<file path="src/rtl/led_display_pkg.sv">
`default_nettype none
// ============================================================================
// Module  : led_display_pkg
// Brief   : Shared types and 7-segment glyph constants for the LED display
//           scan bus (driver, capture block and benches).
// Revision: 1.0 - initial release
// ============================================================================
package led_display_pkg;

  // Default digit count of the multiplexed display
  localparam int NUM_DEFAULT = 8;

  // Segment pattern {dp,g,f,e,d,c,b,a}, 1 = segment lit
  typedef logic [7:0] seg_t;

  localparam seg_t SEG_0     = 8'h3F;
  localparam seg_t SEG_1     = 8'h06;
  localparam seg_t SEG_2     = 8'h5B;
  localparam seg_t SEG_3     = 8'h4F;
  localparam seg_t SEG_4     = 8'h66;
  localparam seg_t SEG_5     = 8'h6D;
  localparam seg_t SEG_6     = 8'h7D;
  localparam seg_t SEG_7     = 8'h07;
  localparam seg_t SEG_8     = 8'h7F;
  localparam seg_t SEG_9     = 8'h6F;
  localparam seg_t SEG_A     = 8'h77;
  localparam seg_t SEG_B     = 8'h7C;
  localparam seg_t SEG_C     = 8'h39;
  localparam seg_t SEG_D     = 8'h5E;
  localparam seg_t SEG_E     = 8'h79;
  localparam seg_t SEG_F     = 8'h71;
  localparam seg_t SEG_BLANK = 8'h00;

endpackage
`default_nettype wire

</file>
<file path="src/rtl/led_scan_sampler.sv">
`default_nettype none
// ============================================================================
// Module  : led_scan_sampler
// Brief   : Synchronises the scan bus, normalises polarity to active-high and
//           emits one capture strobe per window in which {seg,sel} held still
//           for STABLE_CYCLES cycles.
// Revision: 1.0 - initial release
// ============================================================================
module led_scan_sampler
  import led_display_pkg::*;
#(
  parameter int   NUM           = NUM_DEFAULT,
  parameter logic VALID_SIGNAL  = 1'b0,
  parameter int   STABLE_CYCLES = 16
) (
  input  logic           clk,
  input  logic           rstn,
  input  logic [7:0]     seg_i,
  input  logic [NUM-1:0] sel_i,
  output logic           cap_o,
  output seg_t           cap_seg_o,
  output logic [NUM-1:0] cap_sel_o
);

  localparam int              W        = NUM + 8;
  localparam int              CNT_W    = (STABLE_CYCLES > 2) ? $clog2(STABLE_CYCLES) : 1;
  localparam logic [CNT_W-1:0] CNT_LAST = CNT_W'(STABLE_CYCLES - 2);
  // Raw pin level meaning "inactive"; also the XOR mask that makes 1 = active
  localparam logic [W-1:0]    INACTIVE = {W{~VALID_SIGNAL}};

  localparam logic [0:0] ST_SETTLE = 1'b0;
  localparam logic [0:0] ST_HOLD   = 1'b1;

  logic [W-1:0]     sync1_q, sync2_q;
  logic [W-1:0]     s, s_dly_q;
  logic             same;
  logic [0:0]       state_q, state_d;
  logic [CNT_W-1:0] cnt_q, cnt_d;

  // Normalised word: 1 = line active regardless of driver polarity
  assign s    = sync2_q ^ INACTIVE;
  assign same = (s == s_dly_q);

  // Two-flop synchroniser, delayed copy of the word, FSM state and counter
  always_ff @(posedge clk or negedge rstn) begin
    if (!rstn) begin
      sync1_q <= INACTIVE;
      sync2_q <= INACTIVE;
      s_dly_q <= '0;
      state_q <= ST_SETTLE;
      cnt_q   <= '0;
    end else begin
      sync1_q <= {seg_i, sel_i};
      sync2_q <= sync1_q;
      s_dly_q <= s;
      state_q <= state_d;
      cnt_q   <= cnt_d;
    end
  end

  // Next state: count matching cycles in SETTLE, leave HOLD on any change
  always_comb begin
    state_d = state_q;
    cnt_d   = cnt_q;
    case (state_q)
      ST_SETTLE: begin
        if (!same) begin
          cnt_d = '0;
        end else if (cnt_q == CNT_LAST) begin
          state_d = ST_HOLD;
        end else begin
          cnt_d = cnt_q + CNT_W'(1);
        end
      end
      ST_HOLD: begin
        if (!same) begin
          cnt_d   = '0;
          state_d = ST_SETTLE;
        end
      end
      default: begin
        state_d = ST_SETTLE;
        cnt_d   = '0;
      end
    endcase
  end

  // Outputs: capture strobe fires on the cycle the window completes
  always_comb begin
    cap_o     = (state_q == ST_SETTLE) && same && (cnt_q == CNT_LAST);
    cap_seg_o = s[W-1:NUM];
    cap_sel_o = s[NUM-1:0];
  end

endmodule
`default_nettype wire

</file>
<file path="src/rtl/led_display_capture.sv">
`default_nettype none
// ============================================================================
// Module  : led_display_capture
// Brief   : Reconstructs per-digit segment patterns from a multiplexed
//           7-segment scan bus, with per-digit refresh timeout and scan error
//           detection.
// Revision: 1.0 - initial release
// ============================================================================
module led_display_capture
  import led_display_pkg::*;
#(
  parameter int   NUM            = NUM_DEFAULT,
  parameter logic VALID_SIGNAL   = 1'b0,
  parameter int   STABLE_CYCLES  = 16,
  parameter int   TIMEOUT_CYCLES = 1000000
) (
  input  logic                clk,
  input  logic                rstn,
  input  logic [7:0]          led_display_seg,
  input  logic [NUM-1:0]      led_display_sel,
  output logic [NUM-1:0][7:0] led_out,
  output logic                led_update,
  output logic [NUM-1:0]      digit_active,
  output logic                scan_err
);

  localparam int               TMO_W    = $clog2(TIMEOUT_CYCLES + 1);
  localparam logic [TMO_W-1:0] TMO_MAX  = TMO_W'(TIMEOUT_CYCLES);
  localparam logic [TMO_W-1:0] TMO_LAST = TMO_W'(TIMEOUT_CYCLES - 1);

  logic                    cap;
  seg_t                    cap_seg;
  logic [NUM-1:0]          cap_sel;
  logic                    sel_any, sel_multi;

  logic [NUM-1:0][7:0]     led_q, led_d;
  logic [NUM-1:0]          act_q, act_d;
  logic [NUM-1:0][TMO_W-1:0] tmo_q, tmo_d;
  logic                    upd_q, upd_d;
  logic                    err_q, err_d;

  led_scan_sampler #(
    .NUM           (NUM),
    .VALID_SIGNAL  (VALID_SIGNAL),
    .STABLE_CYCLES (STABLE_CYCLES)
  ) u_sampler (
    .clk       (clk),
    .rstn      (rstn),
    .seg_i     (led_display_seg),
    .sel_i     (led_display_sel),
    .cap_o     (cap),
    .cap_seg_o (cap_seg),
    .cap_sel_o (cap_sel)
  );

  // Clearing the lowest set bit leaves something only if two or more were set
  assign sel_any   = |cap_sel;
  assign sel_multi = |(cap_sel & (cap_sel - NUM'(1)));

  // Per-digit update: a valid refresh takes priority over an expiring timeout
  always_comb begin
    led_d = led_q;
    act_d = act_q;
    tmo_d = tmo_q;
    for (int i = 0; i < NUM; i++) begin
      if (cap && sel_any && !sel_multi && cap_sel[i]) begin
        tmo_d[i] = '0;
        act_d[i] = 1'b1;
        led_d[i] = cap_seg;
      end else if (tmo_q[i] == TMO_LAST) begin
        tmo_d[i] = TMO_MAX;
        act_d[i] = 1'b0;
        led_d[i] = '0;
      end else if (tmo_q[i] != TMO_MAX) begin
        tmo_d[i] = tmo_q[i] + TMO_W'(1);
      end
    end
    // One pulse however many digits change together
    upd_d = (led_d != led_q);
    err_d = cap && sel_multi;
  end

  // Display state, timeout counters and event pulses
  always_ff @(posedge clk or negedge rstn) begin
    if (!rstn) begin
      led_q <= '0;
      act_q <= '0;
      tmo_q <= '0;
      upd_q <= 1'b0;
      err_q <= 1'b0;
    end else begin
      led_q <= led_d;
      act_q <= act_d;
      tmo_q <= tmo_d;
      upd_q <= upd_d;
      err_q <= err_d;
    end
  end

  assign led_out      = led_q;
  assign digit_active = act_q;
  assign led_update   = upd_q;
  assign scan_err     = err_q;

endmodule
`default_nettype wire

</file>
<file path="config.mk">
export PLATFORM = asap7
export DESIGN_NAME = led_display_capture
export DESIGN_NICKNAME = d
export VERILOG_FILES = /design/src/rtl/led_display_pkg.sv /design/src/rtl/led_scan_sampler.sv /design/src/rtl/led_display_capture.sv
export SDC_FILE = /design/constraint.sdc
export NUM_CORES = 1
export LEC_CHECK = 0
export ABC_AREA = 0
export BUFFER_PORTS_ARGS = -buffer_cell BUFx4_ASAP7_75t_R
export CAP_MARGIN = 20
export CORE_AREA = 1.2 1.2 29.2 29.4
export CORNER = WC
export CTS_CLUSTER_SIZE = 14
export DETAILED_ROUTE_END_ITERATION = 10
export DIE_AREA = 0 0 30.4 30.6
export SYNTH_ARGS = -nofsm -noshare
export SYNTH_HDL_FRONTEND = slang
export SYNTH_HIERARCHICAL = 1
export SYNTH_MINIMUM_KEEP_SIZE = 0
export SYNTH_SLANG_ARGS = --single-unit
</file>
<file path="constraint.sdc">
# times in ps, capacitances in fF
create_clock -name clk -period 1340 [get_ports clk]
set_input_delay 201 -clock clk [delete_from_list [all_inputs] [get_ports clk]]
set_output_delay 201 -clock clk [all_outputs]
set_load 1 [all_outputs]
</file>
<file path="asap7_excerpts/config.mk">
# From asap7/config.mk (excerpt)
# The design's config.mk overrides what is set with ?=.
export DONT_USE_CELLS          = *x1p*_ASAP7* *xp*_ASAP7*
export DONT_USE_CELLS          += SDF* ICG*
export PLACE_DENSITY ?= 0.60
export MIN_ROUTING_LAYER       ?= M2
export MIN_CLK_ROUTING_LAYER   ?= M4
export MAX_ROUTING_LAYER       ?= M7
</file>
<file path="asap7_excerpts/tech.lef">
# From asap7/lef/asap7_tech_1x_201209.lef (excerpt)
LAYER M1
  TYPE ROUTING ;
  DIRECTION VERTICAL ;
  PITCH 0.036 ;
  WIDTH 0.018 ;
END M1
LAYER M2
  TYPE ROUTING ;
  DIRECTION HORIZONTAL ;
  WIDTH 0.018 ;
  PITCH 0.045 0.036 ;
END M2
LAYER M3
  TYPE ROUTING ;
  DIRECTION VERTICAL ;
  PITCH 0.036 ;
  WIDTH 0.018 ;
END M3
LAYER M4
  TYPE ROUTING ;
  DIRECTION HORIZONTAL ;
  PITCH 0.048 ;
  WIDTH 0.024 ;
END M4
LAYER M5
  TYPE ROUTING ;
  DIRECTION VERTICAL ;
  PITCH 0.048 ;
  WIDTH 0.024 ;
END M5
LAYER M6
  TYPE ROUTING ;
  DIRECTION HORIZONTAL ;
  PITCH 0.064 ;
  WIDTH 0.032 ;
END M6
LAYER M7
  TYPE ROUTING ;
  DIRECTION VERTICAL ;
  PITCH 0.064 ;
  WIDTH 0.032 ;
  TYPE ROUTING ;
  DIRECTION VERTICAL ;
END M7
# From asap7/lef/asap7sc7p5t_28_R_1x_220121a.lef (excerpt)
SITE asap7sc7p5t
  CLASS CORE ;
  SIZE 0.054 BY 0.270 ;
END asap7sc7p5t
</file>
<file path="asap7_excerpts/setRC.tcl">
# From asap7/setRC.tcl (excerpt)
# Resistance in kohm and capacitance in fF, per um of wire. Final timing uses extracted values instead.
set_layer_rc -layer M2 -resistance 4.62311E-02 -capacitance 1.84542E-01
set_layer_rc -layer M3 -resistance 3.63251E-02 -capacitance 1.53955E-01
set_layer_rc -layer M4 -resistance 2.03083E-02 -capacitance 1.89434E-01
set_layer_rc -layer M5 -resistance 1.93005E-02 -capacitance 1.71593E-01
set_layer_rc -layer M6 -resistance 1.18619E-02 -capacitance 1.76146E-01
set_layer_rc -layer M7 -resistance 1.25311E-02 -capacitance 1.47030E-01
set_wire_rc -signal -resistance 3.23151E-02 -capacitance 1.73323E-01
set_wire_rc -clock -resistance 5.13971E-02 -capacitance 1.44549E-01
</file>
<file path="asap7_excerpts/cells.lib">
/* Parts of the Liberty data used for synthesis and timing (excerpt, values as in the source).
   Cells: for some kinds of gate, the type with the most total area after synthesis (run 1). Some
   cells of the worst setup path after synthesis (run 1) are included. Delay tables are given for
   some arcs of that path, cut to the rows and columns near its slews and loads. Of an arc's
   conditions, only those that set its delay on the path are kept. Further tables are examples, with
   their first few index points only. Units and nominal conditions, the same in each file, are given
   once. Everything else is left out. */
/* asap7/lib/NLDM/asap7sc7p5t_INVBUF_RVT_SS_nldm_220122.lib.gz */
library (asap7sc7p5t_INVBUF_RVT_SS_nldm_211120) {
  delay_model : table_lookup;
  capacitive_load_unit (1,ff);
  leakage_power_unit : "1pW";
  time_unit : "1ps";
  voltage_unit : "1V";
  nom_temperature : 100;
  nom_voltage : 0.63;
  operating_conditions (PVT_0P63V_100C) {
    process : 1;
    temperature : 100;
    voltage : 0.63;
  }
  lu_table_template (delay_template_7x7_x1) {
    variable_1 : input_net_transition;
    variable_2 : total_output_net_capacitance;
  }
  cell (BUFx2_ASAP7_75t_R) {
    area : 0.0729;
    pin (Y) {
      direction : output;
      function : "A";
      max_capacitance : 92.16;
      timing () {
        related_pin : "A";
        timing_sense : positive_unate;
        timing_type : combinational;
        cell_fall (delay_template_7x7_x1) {
          index_1 ("20, 40");
          index_2 ("1.44, 2.88, 5.76");
          values ( \
            "32.9584, 37.607, 45.5072", \
            "39.9892, 44.6455, 52.5143" \
          );
        }
      }
    }
    pin (A) {
      direction : input;
      capacitance : 0.5065;
    }
  }
  cell (INVx1_ASAP7_75t_R) {
    area : 0.04374;
    pin (Y) {
      direction : output;
      function : "!A";
      max_capacitance : 46.08;
      timing () {
        related_pin : "A";
        timing_sense : negative_unate;
        timing_type : combinational;
        cell_fall (delay_template_7x7_x1) {
          index_1 ("20, 40");
          index_2 ("1.44, 2.88, 5.76, 11.52");
          values ( \
            "17.2632, 24.2587, 38.2193, 66.037", \
            "23.5335, 31.9242, 45.8725, 73.6283" \
          );
        }
      }
    }
    pin (A) {
      direction : input;
      capacitance : 0.578766;
    }
  }
}
/* asap7/lib/NLDM/asap7sc7p5t_OA_RVT_SS_nldm_211120.lib.gz */
library (asap7sc7p5t_OA_RVT_SS_nldm_211120) {
  cell (OAI21x1_ASAP7_75t_R) {
    area : 0.11664;
    leakage_power () {
      value : 1909.21;
    }
    pin (Y) {
      direction : output;
      function : "(!A1 * !A2) + (!B)";
      max_capacitance : 46.08;
    }
    pin (A1) {
      direction : input;
      capacitance : 1.02824;
    }
    pin (A2) {
      direction : input;
      capacitance : 0.874367;
    }
    pin (B) {
      direction : input;
      capacitance : 1.16756;
    }
  }
}
/* asap7/lib/NLDM/asap7sc7p5t_SEQ_RVT_SS_nldm_220123.lib */
library (asap7sc7p5t_SEQ_RVT_SS_nldm_220123) {
  lu_table_template (delay_template_7x7) {
    variable_1 : input_net_transition;
    variable_2 : total_output_net_capacitance;
  }
  power_lut_template (passive_power_template_7x1) {
    variable_1 : input_transition_time;
  }
  cell (DFFASRHQNx1_ASAP7_75t_R) {
    area : 0.37908;
    leakage_power () {
      value : 4004.39;
    }
    pin (QN) {
      direction : output;
      function : "IQN";
      max_capacitance : 46.08;
      timing () {
        related_pin : "CLK";
        timing_sense : non_unate;
        timing_type : rising_edge;
        cell_rise (delay_template_7x7) {
          index_1 ("5, 10, 20");
          index_2 ("5.76, 11.52");
          values ( \
            "119.339, 158.132", \
            "121.191, 159.987", \
            "124.919, 163.711" \
          );
        }
      }
    }
    pin (CLK) {
      direction : input;
      capacitance : 0.433982;
      internal_power () {
        when : "(!D * !RESETN * !SETN * !QN)";
        rise_power (passive_power_template_7x1) {
          index_1 ("5, 10");
          values ( \
            "0.212268, 0.210696" \
          );
        }
      }
    }
    pin (D) {
      direction : input;
      capacitance : 0.527811;
    }
    pin (RESETN) {
      direction : input;
      capacitance : 0.704025;
    }
    pin (SETN) {
      direction : input;
      capacitance : 1.02641;
    }
    ff (IQN,IQNN) {
      clear : "!SETN";
      clocked_on : "CLK";
      next_state : "!D";
      preset : "!RESETN";
    }
  }
}
/* asap7/lib/NLDM/asap7sc7p5t_SIMPLE_RVT_SS_nldm_211120.lib.gz */
library (asap7sc7p5t_SIMPLE_RVT_SS_nldm_211120) {
  lu_table_template (delay_template_7x7_x1) {
    variable_1 : input_net_transition;
    variable_2 : total_output_net_capacitance;
  }
  power_lut_template (power_template_7x7_x1) {
    variable_1 : input_transition_time;
    variable_2 : total_output_net_capacitance;
  }
  cell (AND3x1_ASAP7_75t_R) {
    area : 0.08748;
    leakage_power () {
      value : 1507.8;
    }
    pin (Y) {
      direction : output;
      function : "(A * B * C)";
      max_capacitance : 46.08;
      internal_power () {
        related_pin : "C";
        rise_power (power_template_7x7_x1) {
          index_1 ("5, 10, 20");
          index_2 ("0.72, 1.44");
          values ( \
            "0.080771, 0.0837725", \
            "0.0788434, 0.0817782", \
            "0.0761583, 0.0789073" \
          );
        }
      }
    }
    pin (A) {
      direction : input;
      capacitance : 0.548668;
    }
    pin (B) {
      direction : input;
      capacitance : 0.511133;
    }
    pin (C) {
      direction : input;
      capacitance : 0.510343;
    }
  }
  cell (AND5x1_ASAP7_75t_R) {
    area : 0.11664;
    pin (Y) {
      direction : output;
      function : "(A * B * C * D * E)";
      max_capacitance : 368.64;
      timing () {
        related_pin : "B";
        timing_sense : positive_unate;
        timing_type : combinational;
        cell_fall (delay_template_7x7_x1) {
          index_1 ("10, 20, 40, 80");
          index_2 ("5.76, 11.52, 23.04");
          values ( \
            "55.9365, 83.9465, 139.724", \
            "59.6885, 87.7084, 143.493", \
            "66.7169, 94.74, 150.52", \
            "78.4089, 106.478, 162.252" \
          );
        }
      }
    }
    pin (A) {
      direction : input;
      capacitance : 0.481024;
    }
    pin (B) {
      direction : input;
      capacitance : 0.433086;
    }
    pin (C) {
      direction : input;
      capacitance : 0.431762;
    }
    pin (D) {
      direction : input;
      capacitance : 0.431474;
    }
    pin (E) {
      direction : input;
      capacitance : 0.469494;
    }
  }
  cell (NAND2x1_ASAP7_75t_R) {
    area : 0.08748;
    leakage_power () {
      value : 1019.9;
    }
    pin (Y) {
      direction : output;
      function : "(!A) + (!B)";
      max_capacitance : 46.08;
    }
    pin (A) {
      direction : input;
      capacitance : 0.924899;
    }
    pin (B) {
      direction : input;
      capacitance : 0.924444;
    }
  }
  cell (OR3x1_ASAP7_75t_R) {
    area : 0.08748;
    leakage_power () {
      value : 1201.74;
    }
    pin (Y) {
      direction : output;
      function : "(A) + (B) + (C)";
      max_capacitance : 46.08;
      timing () {
        related_pin : "C";
        timing_sense : positive_unate;
        timing_type : combinational;
        cell_fall (delay_template_7x7_x1) {
          index_1 ("20, 40");
          index_2 ("0.72, 1.44");
          values ( \
            "46.2898, 51.8108", \
            "49.9615, 55.4759" \
          );
        }
      }
    }
    pin (A) {
      direction : input;
      capacitance : 0.549179;
    }
    pin (B) {
      direction : input;
      capacitance : 0.510903;
    }
    pin (C) {
      direction : input;
      capacitance : 0.511424;
    }
  }
  cell (XOR2x1_ASAP7_75t_R) {
    area : 0.17496;
    pin (Y) {
      direction : output;
      function : "(A * !B) + (!A * B)";
      max_capacitance : 46.08;
      timing () {
        related_pin : "A";
        timing_sense : positive_unate;
        timing_type : combinational;
        when : "!B";
        cell_rise (delay_template_7x7_x1) {
          index_1 ("40, 80, 160");
          index_2 ("0.72, 1.44");
          values ( \
            "36.3141, 41.2453", \
            "45.121, 50.0393", \
            "57.3683, 62.2911" \
          );
        }
      }
    }
    pin (A) {
      direction : input;
      capacitance : 1.40758;
    }
    pin (B) {
      direction : input;
      capacitance : 1.41527;
    }
  }
}
</file>
After elaboration in Yosys (flattened, before gate mapping)
Index checks and enable logic that the tools add are counted.
{"block": "op_classes", "add_sub_neg": 10, "eq_ne": 21, "n_mux": 64, "n_bitwise": 3, "reduce_logical": 33}
{"cell": "20-bit two-way mux", "n": 24}
{"cell": "20-bit by 1-bit adder with 20-bit output (second input constant)", "n": 8}
{"cell": "20-bit equality test (second input constant)", "n": 8}
{"cell": "20-bit inequality test (second input constant)", "n": 8}
{"cell": "8-bit two-way mux", "n": 16}
{"cell": "64-bit inequality test", "n": 1}
{"cell": "3-bit nonzero test", "n": 8}
{"cell": "1-bit two-way mux", "n": 19}
{"cell": "16-bit equality test", "n": 1}
{"cell": "16-bit NOT", "n": 1}
{"cell": "2-bit nonzero test", "n": 8}
{"cell": "8-bit OR reduction", "n": 2}
{"cell": "1-bit logical AND", "n": 13}
{"cell": "4-bit two-way mux", "n": 3}
{"cell": "8-bit bitwise AND", "n": 1}
{"cell": "4-bit one-hot mux with 2 select lines", "n": 1}
{"cell": "8-bit by 1-bit subtractor with 8-bit output (second input constant)", "n": 1}
{"cell": "4-bit by 1-bit adder with 4-bit output (second input constant)", "n": 1}
{"cell": "4-bit equality test (second input constant)", "n": 1}
{"cell": "3-bit inequality test (second input constant)", "n": 1}
{"cell": "2-bit inequality test (second input constant)", "n": 1}
{"cell": "1-bit one-hot mux with 2 select lines", "n": 1}
{"cell": "2-bit AND reduction", "n": 1}
{"cell": "1-bit zero test", "n": 1}
{"cell": "1-bit NOT", "n": 1}
{"block": "totals", "regBits": 287, "word_cells": 162}

Logic depth before layout (Yosys ltp)
Gate-level depths: netlist (run 1).
{"block": "logic_depth", "depth_word": 9, "depth_mapped": 15}

Modules after synthesis
The synthesis (run 1) kept the hierarchy.
{"mod": "led_display_capture", "n_inst": 1, "cells_each": 1324, "area_each_um2": 190.911, "seq_area_each_um2": 88.705}
{"mod": "led_scan_sampler", "n_inst": 1, "cells_each": 108, "area_each_um2": 26.054, "seq_area_each_um2": 20.091}

Least setup slack after synthesis (run 1)
No wires, ideal clock.
{"block": "synth_path", "kind": "register -> register", "start": "register u_sampler.sync2_q[14]", "end": "register upd_q, in the netlist led_update", "setup_ps": 13.8, "arrival_ps": 836.7, "t_required_ps": 1326.2, "setup_slack_ps": 489.6, "path_stages_with_launch": 15, "n_path_buf": 1, "period_less_slack_ps": 850.4, "cell_sequence": "DFFASRHQNx1 XOR2x1 AND4x1 AND5x2 AND4x2 INVx1 OR5x1 BUFx2 AND5x1 AO211x2 OR5x1 OR3x1 OR4x1 OR4x1 OR4x1"}
{"block": "synth_between", "elab_chain_cells": 9}
{"element": "start: declaration", "line_no": "led_scan_sampler.sv:34", "text": "logic [W-1:0] sync1_q, sync2_q;"}
{"element": "start signal: assignment", "line_no": "led_scan_sampler.sv:54", "text": "sync2_q <= sync1_q;"}
{"element": "16-bit NOT (no line) *"}
{"element": "16-bit equality test *", "line_no": "led_scan_sampler.sv:42", "text": "assign same = (s == s_dly_q);"}
{"element": "1-bit logical AND * (2 in a row)", "line_no": "led_scan_sampler.sv:90", "text": "cap_o = (state_q == ST_SETTLE) && same && (cnt_q == CNT_LAST);"}
{"element": "net cap", "line_no": "led_display_capture.sv:31", "text": "logic cap;"}
{"element": "1-bit logical AND * (2 in a row)", "line_no": "led_display_capture.sv:66", "text": "if (cap && sel_any && !sel_multi && cap_sel[i]) begin"}
{"element": "1-bit logical AND", "line_no": "led_display_capture.sv:66"}
{"element": "8-bit two-way mux", "line_no": "led_display_capture.sv:66"}
{"element": "64-bit inequality test *", "line_no": "led_display_capture.sv:79", "text": "upd_d = (led_d != led_q);"}
{"element": "net upd_d", "line_no": "led_display_capture.sv:39", "text": "logic upd_q, upd_d;"}
{"element": "end signal: assignment", "line_no": "led_display_capture.sv:95", "text": "upd_q <= upd_d;"}
{"element": "end: declaration", "line_no": "led_display_capture.sv:39"}
The timed path passes the listed nets; every way through them passes the cells marked *.
A chain may end at the register's enable or synchronous reset.

Worst setup path after layout (run 1)
{"block": "layout_path", "start": "register u_sampler.sync2_q[3]", "end": "register upd_q, in the netlist led_update"}
Same word-level chain as after synthesis.

The excerpt's cells in the synthesized netlist (run 1)
{"cell_type": "DFFASRHQNx1", "n": 287, "total_area_um2": 108.796}
{"cell_type": "AND3x1", "n": 132, "total_area_um2": 11.547}
{"cell_type": "NAND2x1", "n": 91, "total_area_um2": 7.961}
{"cell_type": "OR3x1", "n": 91, "total_area_um2": 7.961}
{"cell_type": "OAI21x1", "n": 67, "total_area_um2": 7.815}
{"cell_type": "INVx1", "n": 160, "total_area_um2": 6.998}
{"cell_type": "BUFx2", "n": 53, "total_area_um2": 3.864}
{"cell_type": "AND5x1", "n": 20, "total_area_um2": 2.333}
{"cell_type": "XOR2x1", "n": 8, "total_area_um2": 1.400}
{"cell_type": "types not in the excerpt (34)", "n": 523, "total_area_um2": 58.291}
{"cell_type": "all cells", "n": 1432, "total_area_um2": 216.965}

Cell delays on the worst setup path before layout (run 1)
No wires, ideal clock.
{"block": "synth_launch", "kind": "register -> register", "launch_clock_arrival_ps": 0.0}
{"cell_type": "DFFASRHQNx1", "pins": "CLK to QN", "edges": "rise to rise", "input_transition_ps": 0.0, "fanout": 10, "load_fF": 5.92, "arc_delay_ps": 118.6}
{"cell_type": "XOR2x1", "pins": "A to Y", "edges": "rise to rise", "input_transition_ps": 103.0, "fanout": 1, "load_fF": 0.51, "arc_delay_ps": 47.2}
{"cell_type": "AND4x1", "pins": "B to Y", "edges": "rise to rise", "input_transition_ps": 33.4, "fanout": 1, "load_fF": 0.93, "arc_delay_ps": 49.6}
{"cell_type": "AND5x2", "pins": "A to Y", "edges": "rise to rise", "input_transition_ps": 26.0, "fanout": 6, "load_fF": 2.94, "arc_delay_ps": 56.3}
{"cell_type": "AND4x2", "pins": "D to Y", "edges": "rise to rise", "input_transition_ps": 35.9, "fanout": 4, "load_fF": 2.01, "arc_delay_ps": 61.0}
{"cell_type": "INVx1", "pins": "A to Y", "edges": "rise to fall", "input_transition_ps": 30.9, "fanout": 7, "load_fF": 3.99, "arc_delay_ps": 33.8}
{"cell_type": "OR5x1", "pins": "C to Y", "edges": "fall to fall", "input_transition_ps": 44.6, "fanout": 1, "load_fF": 0.51, "arc_delay_ps": 72.2}
{"cell_type": "BUFx2", "pins": "A to Y", "edges": "fall to fall", "input_transition_ps": 24.7, "fanout": 8, "load_fF": 4.24, "arc_delay_ps": 43.0}
{"cell_type": "AND5x1", "pins": "B to Y", "edges": "fall to fall", "input_transition_ps": 28.3, "fanout": 1, "load_fF": 0.77, "arc_delay_ps": 38.3}
{"cell_type": "AO211x2", "pins": "B to Y", "edges": "fall to fall", "input_transition_ps": 14.8, "fanout": 1, "load_fF": 0.47, "arc_delay_ps": 34.6}
{"cell_type": "OR5x1", "pins": "E to Y", "edges": "fall to fall", "input_transition_ps": 11.9, "fanout": 1, "load_fF": 0.51, "arc_delay_ps": 70.1}
{"cell_type": "OR3x1", "pins": "C to Y", "edges": "fall to fall", "input_transition_ps": 23.8, "fanout": 1, "load_fF": 0.55, "arc_delay_ps": 45.7}
{"cell_type": "OR4x1", "pins": "A to Y", "edges": "fall to fall", "input_transition_ps": 17.2, "fanout": 1, "load_fF": 0.52, "arc_delay_ps": 50.2}
{"cell_type": "OR4x1", "pins": "D to Y", "edges": "fall to fall", "input_transition_ps": 20.3, "fanout": 1, "load_fF": 0.52, "arc_delay_ps": 58.0}
{"cell_type": "OR4x1", "pins": "D to Y", "edges": "fall to fall", "input_transition_ps": 20.3, "fanout": 1, "load_fF": 0.52, "arc_delay_ps": 58.0}
{"block": "synth_capture", "arrival_ps": 836.7, "t_required_ps": 1326.2, "setup_slack_ps": 489.6}

==> summary.md, run 1 <==
| Metric | Value |
|---|---|
| DR vias | 15400 |
| Power Internal | 0.222 mW |
| Share of cells above drive strength 1 | 0.224 |
| CP Cell Sequence | XOR2x1 > AND4x1 > AND5x2 > AND4x2 > INVx1 > AO21x1 > OR5x1 > BUFx2 > NAND2x2 > AO21x1 > NAND3x1 > OR4x1 > OR4x1 > OR4x1 |
| Reg2reg end | led_update |
| R2r setup slk | 316 ps |
| I/O Pins | between 90 and 100 |
| Sink Count | 287 |
| M4 WL | around 590 um |
| Fin. Hold Viols | 0 |
| Worst setup EP type | register |
| Critical Path Stages | 14 |
| Largest area contributor in the netlist | DFFASRHQNx1 |
| WL/cell | 2.55 um |
| Comb power frac | 0.061 |
| PwrDens | ~1200 nW/um^2 |
| Synthesized area per cell | 0.152 um^2 |
| Synth top area share | 0.501 |
| M3 routed WL | 2.47 mm |
| FMAX | 0.976 GHz |
| Cell mode on critical path | OR4x1 |
| Overall Power | 0.310 mW |
| Synth top cells by count | DFFASRHQNx1, INVx1, AND3x1 |
| Top Layer Used | M6 |
| Final Skew | roughly 16 ps |
| Post-cts gate resize count | 0 |
| Worst Hold Margin | 62.9 ps |
| Crit share post-route | 0.764 |
| Setup TNS | 0 ps |
| R2r startpoint | u_sampler/sync2_q[3] |
| Placement Rows | 103 |
| Critical setup path kind | reg -> reg |
| Pin count of the biggest net entering global routing | between 70 and 80 |
| Placeable Area | 776 um^2 |
| GRT overflow | 0 |
| Hold-fix buffers at CTS | 0 |
| Mapped Area | 217 um^2 |
| Initial Util | 0.279 |
| Synth area leaders | DFFASRHQNx1, AND3x1, NAND2x1 |
| Maximum Capacitance Violations | 0 |
| Routed M2 length | about 2.0 mm |
| Number of distinct library cells after synthesis | 43 |
| Die ar. | 930 um^2 |
| Seq pwr share | 0.406 |
| Port-buffer cells | 91 |
| Async set-reset flop share out of synthesis | 1.00 |
| CP Max Fanout | 24 |
| Worst EP arrival | 1139 ps |
| Area grow syn2layout | 15.4% |
| TritonCTS Buffers | 24 |
| Final HPWL DP | 3.85 mm |
| Crit path launch | u_sampler/sync2_q[3] |
| Clock buffer depth | 3 |
| Slowest-stage cell, CP | DFFASRHQNx1 |
| Ant. Diodes | 0 |
| 1st-iter DRT viols | 483 |
| Relative slew margins | 0.148 |
| Sw Ratio | 0.276 |
| Vias in the first global route | 13400 |
| Pre-CTS setup slack | approximately 340 ps |
| Post-synthesis sequential area ratio | 0.501 |
| Reg2reg path depth | 14 |
| Net Switching | 0.0857 mW |
| H-tree depth | 1 |
| CTS tree | built |
| Gpl congestion | between 0.6 and 0.7 |
| Flops & latches, synth | 287 |
| Family with the most delay on the worst path | simple AND/OR/NAND/NOR gates |
| First drt pass iteration count | 5 |
| Most common cell in the netlist | DFFASRHQNx1 |
| Total number of yosys warnings | 33 |
| Static leakage | a little under 3000 nW |
| Final Max Tran Viols | 0 |
| Slew @ Worst Pin | 273 ps |
| Final setup fails | 0 |
| Status | finished clean |
| Die Height | 30.6 um |
| Req. time, crit path | between 1000 and 1500 ps |
| RSZ-0062 raised after global routing | no |
| CP peak stage delay | 154 ps |
| Startpoint Class | register |
| Crit path time final | 1024 ps |
| GRT Total Usage | 0.0656 |
| Crit path buf inv count | 2 |
| Worst-path clk slew | 19 ps |
| Worst min path class | reg -> reg |
| Die width | slightly above 30 um |
| Most used DFF post-synth | DFFASRHQNx1 |
| Clock Root Buffer | BUFx8 |
| Clk pwr share | 0.533 |
| ANT nets after route | 0 |
| First-pass GRT wire length | 7.82 mm |
| Nets | 1806 |
| Vias per cell | about 7.5 |
| Number of setup buffers added after CTS | 0 |
| Max VDD drop | 0.754 mV |
| Clock latency on the worst-skew pair | 137 ps |
| End of the critical path | led_update |
| Setup WS post-layout | around 320 ps |
| WL final | 5.22 mm |
| Post-Synthesis Cells | 1432 |
| Fin util | 0.323 |
| Post-route DRC | 0 |
==> worst reg2reg max path, stage delays in order (launching register included) <==
cell,delay (ps)
DFFASRHQNx1,154
XOR2x1,58
AND4x1,53
AND5x2,59
AND4x2,65
INVx1,41
AO21x1,67
OR5x1,116
BUFx2,97
NAND2x2,61
AO21x1,48
NAND3x1,19
OR4x1,53
OR4x1,55
OR4x1,61
==> worst min-delay path by stage <==
stage	startpoint	to	slack (ps)	depth (start not counted)
detailed placement	u_sampler/sync1_q[12]	u_sampler/sync2_q[12]	68	1
CTS	u_sampler/sync1_q[9]	u_sampler/sync2_q[9]	65	1
global route	u_sampler/sync1_q[14]	u_sampler/sync2_q[14]	65	1
global placement	u_sampler/sync1_q[12]	u_sampler/sync2_q[12]	69	1
floorplan	u_sampler/sync1_q[0]	u_sampler/sync2_q[0]	67	1
finish	u_sampler/sync1_q[14]	u_sampler/sync2_q[14]	63	1
==> layout make-up <==
type	instances	area, um^2
tap	258	7.52
timing repair buffer	108	10.8
sequential	287	109
fill	3524	526
tie	287	12.6
clock inverter	1	0.117
inverter	160	7.00
multi-input combinational	920	96.1
clock buffer	25	7.58
==> flip-flops by register name, indices dropped and copies added (netlist names) <==
register and count:
tmo_q 160, led_out 64, u_sampler/s_dly_q 16, u_sampler/sync1_q 16
u_sampler/sync2_q 16, digit_active 8, u_sampler/cnt_q 4, led_update 1
scan_err 1, u_sampler/state_q 1
==> routing by layer <==
layer,track usage,vias up
M4,0.0204,119
M6,0,0
M1,-,5361
M5,0.0112,6
M7,0,-
M2,0.163,8866
M3,0.127,1034
==> power by group through the flow <==
| stage | combinational, mW | sequential, mW | clock [mW] |
|---|---|---|---|
| 3_5_place_dp | 0.0187 | 0.128 | 0 |
| 6_report | 0.0189 | 0.126 | 0.165 |
| 5_1_grt | 0.0202 | 0.126 | 0.175 |
| 4_1_cts | 0.0187 | 0.126 | 0.168 |
| 3_3_place_gp | 0.0187 | 0.128 | 0 |
| 2_1_floorplan | 0.0122 | 0.128 | 0 |
==> through the flow <==
step | cells | instance area, um^2
final | 2046 | 250
after global routing | 2046 | 250
after CTS | 2046 | 250
after detailed placement | 2020 | 243
after global placement | 2020 | 243
after floorplan | 1717 | 229
==> cell usage in the layout (no fill, tap or decap), types with 5 or more instances in the layout <==
| cell | count |
|---|---|
| AND2x2 | 72 |
| AND3x1 | 132 |
| AND4x1 | 24 |
| AND5x1 | 20 |
| AO21x1 | 46 |
| AO221x1 | 6 |
| AO222x2 | 5 |
| AO22x1 | 18 |
| AO32x1 | 10 |
| AO33x2 | 10 |
| AOI21x1 | 9 |
| BUFx16f | 22 |
| BUFx2 | 14 |
| BUFx4 | 90 |
| DFFASRHQNx1 | 287 |
| INVx1 | 160 |
| NAND2x1 | 91 |
| NOR2x1 | 51 |
| NOR3x1 | 7 |
| OA211x2 | 8 |
| OA21x2 | 55 |
| OAI21x1 | 67 |
| OAI22x1 | 9 |
| OR2x2 | 45 |
| OR3x1 | 91 |
| OR4x1 | 28 |
| OR5x1 | 30 |
| TIEHIx1 | 287 |
| XNOR2x2 | 20 |
| XOR2x1 | 8 |
| XOR2x2 | 34 |
==> cell families after synthesis <==
| group | share of synthesized area |
|---|---|
| other | 0.000403 |
| xor gates and xnor gates | 0.0472 |
| buffers and inverters | 0.0554 |
| AOI/OAI and AO/OA | 0.133 |
| adders and majority gates | 0.00121 |
| and+or+nand+nor | 0.261 |
| DFF | 0.501 |
Power figures use the tool's default switching activity.
==> run 2: changes to the inputs <==
Settings changed: ABC_AREA 0 to 1, CORE_AREA 1.2 1.2 29.2 29.4 to 1.2 1.2 30.8 31, DIE_AREA 0 0 30.4 30.6 to 0 0 32 32.2.
Clock period 1340 ps to 1025 ps, I/O delays scaled along.
==> run 2 against run 1 <==
  * Non-clock buffer count up 15
  * Clock power up 32%
  * First-iteration DRC count down 20%
  * Sequential power up 29%
  * Synthesized area up 12%
  * Combinational power up 43%
==> summary.md, run 2 <==
| Metric | Value |
|---|---|
| Status | finished clean (unchanged) |
| Most used DFF post-synth | DFFASRHQNx1 (unchanged) |
| CP Max Fanout | 45 (was 24) |
| CP Cell Sequence | BUFx2 > NOR2x1 > NAND3x2 > OAI21x1 > NAND3x1 > NOR2x1 > BUFx5 > NAND2x1 > BUFx2 > INVx1 > AO21x1 > NOR2x1 (was XOR2x1 > AND4x1 > AND5x2 > AND4x2 > INVx1 > AO21x1 > OR5x1 > BUFx2 > NAND2x2 > AO21x1 > NAND3x1 > OR4x1 > OR4x1 > OR4x1) |
| H-tree depth | 1 (unchanged) |
| M3 routed WL | 2.65 mm (was 2.47 mm) |
| Share of cells above drive strength 1 | 0.137 (was 0.224) |
| CP peak stage delay | 95 ps (was 154 ps) |
| GRT overflow | 0 (unchanged) |
| Final HPWL DP | 3.77 mm (was 3.85 mm) |
| Commonest non-fill, non-tap cells in the layout | DFFASRHQNx1, TIEHIx1, INVx1, NAND2x1, NOR2x1 (was DFFASRHQNx1, TIEHIx1, INVx1, AND3x1) |
| Routed M2 length | 2.01 mm (was 2.03 mm) |
| Fin util | 0.320 (was 0.323) |
| Reg with most FFs | tmo_q (unchanged) |
| Worst-path clk slew | 19 ps (about the same) |
| Number of distinct library cells after synthesis | 35 (was 43) |
| Final Max Tran Viols | 0 (unchanged) |
| CTS tree | built (unchanged) |
| Comb power frac | 0.066 (was 0.061) |
| Die Height | 32.2 um (was 30.6 um) |
| Req. time, crit path | 1117 ps (was 1455 ps) |
| Die ar. | 1030 um^2 (was 930 um^2) |
| First drt pass iteration count | 4 (was 5) |
| GRT Total Usage | 0.0593 (was 0.0656) |
| Ant. Diodes | 0 (unchanged) |
| Post-synthesis sequential area ratio | 0.448 (was 0.501) |
| Synth area leaders | DFFASRHQNx1, NAND2x1, NOR2x1 (was DFFASRHQNx1, AND3x1, NAND2x1) |
| Design area | 278 um^2 (was 250 um^2) |
| Clock Root Buffer | BUFx8 (unchanged) |
| Static leakage | 3110 nW (was 2890 nW) |
| ANT nets after route | 0 (unchanged) |
| Vias per cell | 6.74 (was 7.52) |
| Crit path buf inv count | 4 (was 2) |
| Crit share post-route | 0.859 (was 0.764) |
| Nets | 2167 (was 1806) |
| Startpoint Class | register (unchanged) |
| Sink Count | 287 (unchanged) |
| Post-Synthesis Cells | 1774 (was 1432) |
| Power Internal | 0.289 mW (was 0.222 mW) |
| Seq pwr share | 0.399 (was 0.406) |
| I/O Pins | 92 (unchanged) |
| Gpl congestion | 0.553 (was 0.608) |
| Mapped Area | 243 um^2 (was 217 um^2) |
| Max VDD drop | 1.05 mV (was 0.754 mV) |
| First-pass GRT wire length | 8.05 mm (was 7.82 mm) |
| Post-DP Area | 270 um^2 (was 243 um^2) |
| Post-route DRC | 0 (unchanged) |
| WL/cell | 2.12 um (was 2.55 um) |
| Clock latency on the worst-skew pair | 136 ps (was 137 ps) |
| Hold-fix buffers at CTS | 0 (unchanged) |
| Worst min path class | in -> async (was reg -> reg) |
| Critical setup path kind | reg -> reg (unchanged) |
| Final Non-Filler Cells | 2422 (was 2046) |
| Post-cts gate resize count | 0 (unchanged) |
| Vias in the first global route | 15100 (was 13400) |
| Synth top area share | 0.448 (was 0.501) |
| WL final | 5.14 mm (was 5.22 mm) |
| Clk pwr share | 0.534 (was 0.533) |
| 1st-iter DRT viols | 384 (was 483) |
| Async set-reset flop share out of synthesis | 1.00 (unchanged) |
| Area grow syn2layout | 14.3% (was 15.4%) |
| Clock buffer depth | 3 (unchanged) |
| Number of setup buffers added after CTS | 0 (unchanged) |
| DR vias | 16300 (was 15400) |
| Die width | 32 um (was 30.4 um) |
| Flops & latches, synth | 287 (unchanged) |
| Worst EP arrival | 972 ps (was 1139 ps) |
| Slowest-stage cell, CP | DFFASRHQNx1 (unchanged) |
| Worst setup EP type | register (unchanged) |
| PwrDens | 1470 nW/um^2 (was 1240 nW/um^2) |
| Fin. Hold Viols | 0 (unchanged) |
| Most common cell in the netlist | DFFASRHQNx1 (unchanged) |
| Placeable Area | 869 um^2 (was 776 um^2) |
| Number of flip-flops in the largest register | 160 (unchanged) |
| FMAX | 1.14 GHz (was 0.976 GHz) |
| Setup TNS | 0 ps (unchanged) |
| Sw Ratio | 0.285 (was 0.276) |
| Synthesized area per cell | 0.137 um^2 (was 0.152 um^2) |
| Port-buffer cells | 91 (unchanged) |
| Relative slew margins | 0.173 (was 0.148) |
| Synth top cells by count | DFFASRHQNx1, INVx1, NAND2x1 (was DFFASRHQNx1, INVx1, AND3x1) |
| Crit path time final | 880 ps (was 1024 ps) |
| Initial Util | 0.280 (was 0.279) |
| Cell mode on critical path | NOR2x1 (was OR4x1) |
| Total number of yosys warnings | 33 (unchanged) |
| Largest area contributor in the netlist | DFFASRHQNx1 (unchanged) |
| Maximum Capacitance Violations | 0 (unchanged) |
| M4 WL | 358 um (was 586 um) |
| Final Skew | 16.1 ps (was 15.6 ps) |
| Net Switching | 0.116 mW (was 0.0857 mW) |
| Placement Rows | 109 (was 103) |
| Slew @ Worst Pin | 265 ps (was 273 ps) |
| TritonCTS Buffers | 24 (unchanged) |
| Dpl cells | 2396 (was 2020) |
| Final setup fails | 0 (unchanged) |
| Pin count of the biggest net entering global routing | 71 (was 76) |
| RSZ-0062 raised after global routing | no (unchanged) |
| Family with the most delay on the worst path | buffers and inverters (was simple AND/OR/NAND/NOR gates) |
## run 2: final cells by class
type / count / area (um^2)
multi-input cells: 1155 / 117
clock buffers: 25 / 7.58
inverters: 271 / 11.9
tie cells: 287 / 12.6
flip-flops and latches: 287 / 109
well taps: 273 / 7.96
fillers: 4048 / 591
repair buffers: 123 / 12.0
clock inverters: 1 / 0.117
## run 2: logic make-up after synthesis
family,Yosys count,share of synthesized area
simple gates,830,0.327
buf+inv,330,0.0704
compound gates,301,0.138
flops,287,0.448
xor+xnor,24,0.0168
other cells,2,0.000360
## run 2: path summary, 6_finish.rpt
path                       cells past startpoint                  from                     to  slack, ps
max reg2reg                                   12  u_sampler/sync2_q[2]              tmo_q[97]        145
max                                           12  u_sampler/sync2_q[2]              tmo_q[97]        145
min reg2reg                                    1  u_sampler/sync1_q[8]   u_sampler/sync2_q[8]         59
min in group clk                               1    led_display_seg[2]  u_sampler/sync1_q[10]         31
min                                            1                  rstn              tmo_q[12]         25
max in group asynchronous                      2                  rstn   u_sampler/sync2_q[1]        729
## run 2: metal layers
metal / global-route usage / part of all wire / vias to the layer above
M5: 0.00918 / 0.024 / 2
M6: 0 / 0 / 0
M4: 0.0120 / 0.070 / 101
M1: - / - / 6110
M7: 0 / 0 / -
M2: 0.138 / 0.39 / 9432
M3: 0.127 / 0.52 / 679
## run 2: power groups by stage
| stage | Combinational (mW) | Clock (mW) | Sequential, mW |
|---|---|---|---|
| final | 0.0271 | 0.218 | 0.163 |
| after CTS | 0.0271 | 0.222 | 0.163 |
| after global placement | 0.0270 | 0 | 0.166 |
| after detailed placement | 0.0271 | 0 | 0.166 |
| after global routing | 0.0289 | 0.231 | 0.163 |
| after floorplan | 0.0171 | 0 | 0.167 |
## run 2: stage by stage
step	hold WS, ps	setup slack [ps]	total power [mW]
floorplan	67.2	303	0.184
detailed placement	69.1	196	0.193
global placement	70.3	193	0.193
CTS	24.7	182	0.412
finish	24.6	145	0.408
global route	21.4	142	0.423
==> run 3: changes to the inputs <==
Settings changed: CORE_AREA 1.2 1.2 30.8 31 to 1 1 30.6 30.8, DIE_AREA 0 0 32 32.2 to 0 0 31.6 31.8, SLEW_MARGIN set to 20.
==> run 3 against run 2 <==
  * Sequential power barely moved
  * Power fell by 0.17%
  * Clock-buffer cell count did not move
  * Non-clock buffer count rose by 1
  * Setup slack improved by 46 ps
  * Flip-flop and latch count did not move
  * Critical path type unchanged
  * Largest cell class unchanged
==> summary.md, run 3 (synthesized netlist as in run 2, its figures left out) <==
| Metric | Value |
|---|---|
| Worst setup EP type | register (unchanged) |
| Family with the most delay on the worst path | simple AND/OR/NAND/NOR gates (was buffers and inverters) |
| Worst Hold Margin | 27.5 ps (was 24.6 ps) |
| CP Max Fanout | 26 (was 45) |
| Dpl cells | 2400 (was 2396) |
| Number of flip-flops in the largest register | 160 (unchanged) |
| Critical Path Stages | 17 (was 12) |
| Hold-fix buffers at CTS | 0 (unchanged) |
| Port-buffer cells | 91 (unchanged) |
| Power Internal | 0.289 mW (about the same) |
| Maximum Capacitance Violations | 0 (unchanged) |
| Ant. Diodes | 0 (unchanged) |
| Number of setup buffers added after CTS | 0 (unchanged) |
| Area grow syn2layout | 14.4% (was 14.3%) |
| Gpl congestion | 0.557 (was 0.553) |
| PwrDens | 1470 nW/um^2 (about the same) |
| Comb power frac | 0.067 (was 0.066) |
| Clk pwr share | 0.533 (was 0.534) |
| Req. time, crit path | 1121 ps (was 1117 ps) |
| Relative slew margins | 0.211 (was 0.173) |
| Placeable Area | 877 um^2 (was 869 um^2) |
| Die width | 31.6 um (was 32 um) |
| Final setup fails | 0 (unchanged) |
| Worst-path clk slew | 18 ps (was 19 ps) |
| First drt pass iteration count | 4 (unchanged) |
| 1st-iter DRT viols | 327 (was 384) |
| Status | finished clean (unchanged) |
| CP peak stage delay | 94 ps (was 95 ps) |
| Nets | 2168 (was 2167) |
| Post-cts gate resize count | 0 (unchanged) |
| Vias in the first global route | 15000 (was 15100) |
| First-pass GRT wire length | 7.97 mm (was 8.05 mm) |
| Startpoint Class | register (unchanged) |
| Placement Rows | 110 (was 109) |
| Reg with most FFs | tmo_q (unchanged) |
| RSZ-0062 raised after global routing | no (unchanged) |
| CP Cell Sequence | BUFx2 > NOR2x1 > NAND3x2 > NOR2x1 > AOI21x1 > INVx1 > NOR2x1 > BUFx5 > NAND2x1 > OA21x2 > NOR2x1 > NOR2x1 > NAND2x1 > NOR2x1 > NAND2x1 > NOR2x1 > NAND2x2 (was BUFx2 > NOR2x1 > NAND3x2 > OAI21x1 > NAND3x1 > NOR2x1 > BUFx5 > NAND2x1 > BUFx2 > INVx1 > AO21x1 > NOR2x1) |
| Register Area | 109 um^2 (unchanged) |
| Static leakage | 3110 nW (about the same) |
| M4 WL | 404 um (was 358 um) |
| Crit path buf inv count | 3 (was 4) |
| Worst EP arrival | 930 ps (was 972 ps) |
| Slowest-stage cell, CP | DFFASRHQNx1 (unchanged) |
| Final HPWL DP | 3.77 mm (about the same) |
| GRT overflow | 0 (unchanged) |
| DR vias | 16500 (was 16300) |
| Final Non-Filler Cells | 2426 (was 2422) |
| Fin. Hold Viols | 0 (unchanged) |
| Clock Root Buffer | BUFx8 (unchanged) |
| WL final | 5.14 mm (about the same) |
| TritonCTS Buffers | 24 (unchanged) |
| Post-route DRC | 0 (unchanged) |
| Share of cells above drive strength 1 | 0.138 (was 0.137) |
| FMAX | 1.20 GHz (was 1.14 GHz) |
| Setup TNS | 0 ps (unchanged) |
| Vias per cell | 6.78 (was 6.74) |
| Commonest non-fill, non-tap cells in the layout | DFFASRHQNx1, TIEHIx1, INVx1, NAND2x1, NOR2x1 (unchanged) |
| Routed M2 length | 2.04 mm (was 2.01 mm) |
| Die ar. | 1000 um^2 (was 1030 um^2) |
| Reg2reg path depth | 17 (was 12) |
| Critical setup path kind | reg -> reg (unchanged) |
| CTS tree | built (unchanged) |
| Final Skew | 13.2 ps (was 16.1 ps) |
| Final Max Tran Viols | 0 (unchanged) |
| Max VDD drop | 1.36 mV (was 1.05 mV) |
| Multi-input gate area | 117 um^2 (unchanged) |
| Sw Ratio | 0.284 (was 0.285) |
| H-tree depth | 1 (unchanged) |
| Initial Util | 0.277 (was 0.280) |
| Sink Count | 287 (unchanged) |
| Slew @ Worst Pin | 252 ps (was 265 ps) |
| Net Switching | 0.116 mW (about the same) |
| Crit share post-route | 0.814 (was 0.859) |
| Clock latency on the worst-skew pair | 135 ps (was 136 ps) |
| I/O Pins | 92 (unchanged) |
| Cell mode on critical path | NOR2x1 (unchanged) |
| Crit path time final | 834 ps (was 880 ps) |
| ANT nets after route | 0 (unchanged) |
| Worst min path class | in -> async (unchanged) |
| WL/cell | 2.12 um (about the same) |
| Final-layout fill cell count | 3989 (was 4048) |
| Seq pwr share | 0.400 (was 0.399) |
| Pin count of the biggest net entering global routing | 80 (was 71) |
| Clock buffer depth | 3 (unchanged) |
| M3 routed WL | 2.54 mm (was 2.65 mm) |
| Die Height | 31.8 um (was 32.2 um) |
| GRT Total Usage | 0.0610 (was 0.0593) |
## run 3: worst paths after layout
| check | startpoint | to | slack, ps |
|---|---|---|---|
| worst min-delay path | rstn | tmo_q[13] | 27 |
| worst min register to register | u_sampler/sync1_q[7] | u_sampler/sync2_q[7] | 58 |
| worst max-delay path | u_sampler/sync2_q[3] | led_update | 191 |
| worst max register to register | u_sampler/sync2_q[3] | led_update | 191 |
| max in group asynchronous | rstn | u_sampler/sync2_q[3] | 755 |
| min in group clk | led_display_seg[4] | u_sampler/sync1_q[12] | 32 |
## run 3: per-stage QoR
stage | area (um^2) | total power [mW] | setup slack [ps] | utilization
floorplan | 255 | 0.184 | 303 | -
global placement | 270 | 0.193 | 224 | 0.308
detailed placement | 270 | 0.193 | 211 | 0.308
CTS | 278 | 0.412 | 200 | 0.317
global route | 278 | 0.423 | 159 | 0.317
finish | 278 | 0.408 | 191 | 0.317
## run 3: per-layer routing
| metal | track usage | up-vias | part of all wire |
|---|---|---|---|
| M7 | 0 | - | 0 |
| M6 | 0 | 0 | 0 |
| M5 | 0.0110 | 0 | 0.029 |
| M4 | 0.0113 | 90 | 0.079 |
| M3 | 0.126 | 801 | 0.49 |
| M2 | 0.148 | 9457 | 0.40 |
| M1 | - | 6108 | - |
## run 3: power by group through the flow
| stage | registers (mW) | logic (mW) | clock network (mW) |
|---|---|---|---|
| 6_report | 0.163 | 0.0272 | 0.217 |
| 2_1_floorplan | 0.167 | 0.0171 | 0 |
| 3_3_place_gp | 0.166 | 0.0269 | 0 |
| 3_5_place_dp | 0.166 | 0.0271 | 0 |
| 5_1_grt | 0.163 | 0.0291 | 0.231 |
| 4_1_cts | 0.163 | 0.0271 | 0.222 |
## run 3: cell type report
class                   instances  share of cell area
repair buffers                124              0.0434
flip-flops and latches        287               0.391
inverters                     271              0.0427
clock buffers                  25              0.0273
multi-input cells            1155               0.421
well taps                     276              0.0289
tie cells                     287              0.0452
clock inverters                 1            0.000420
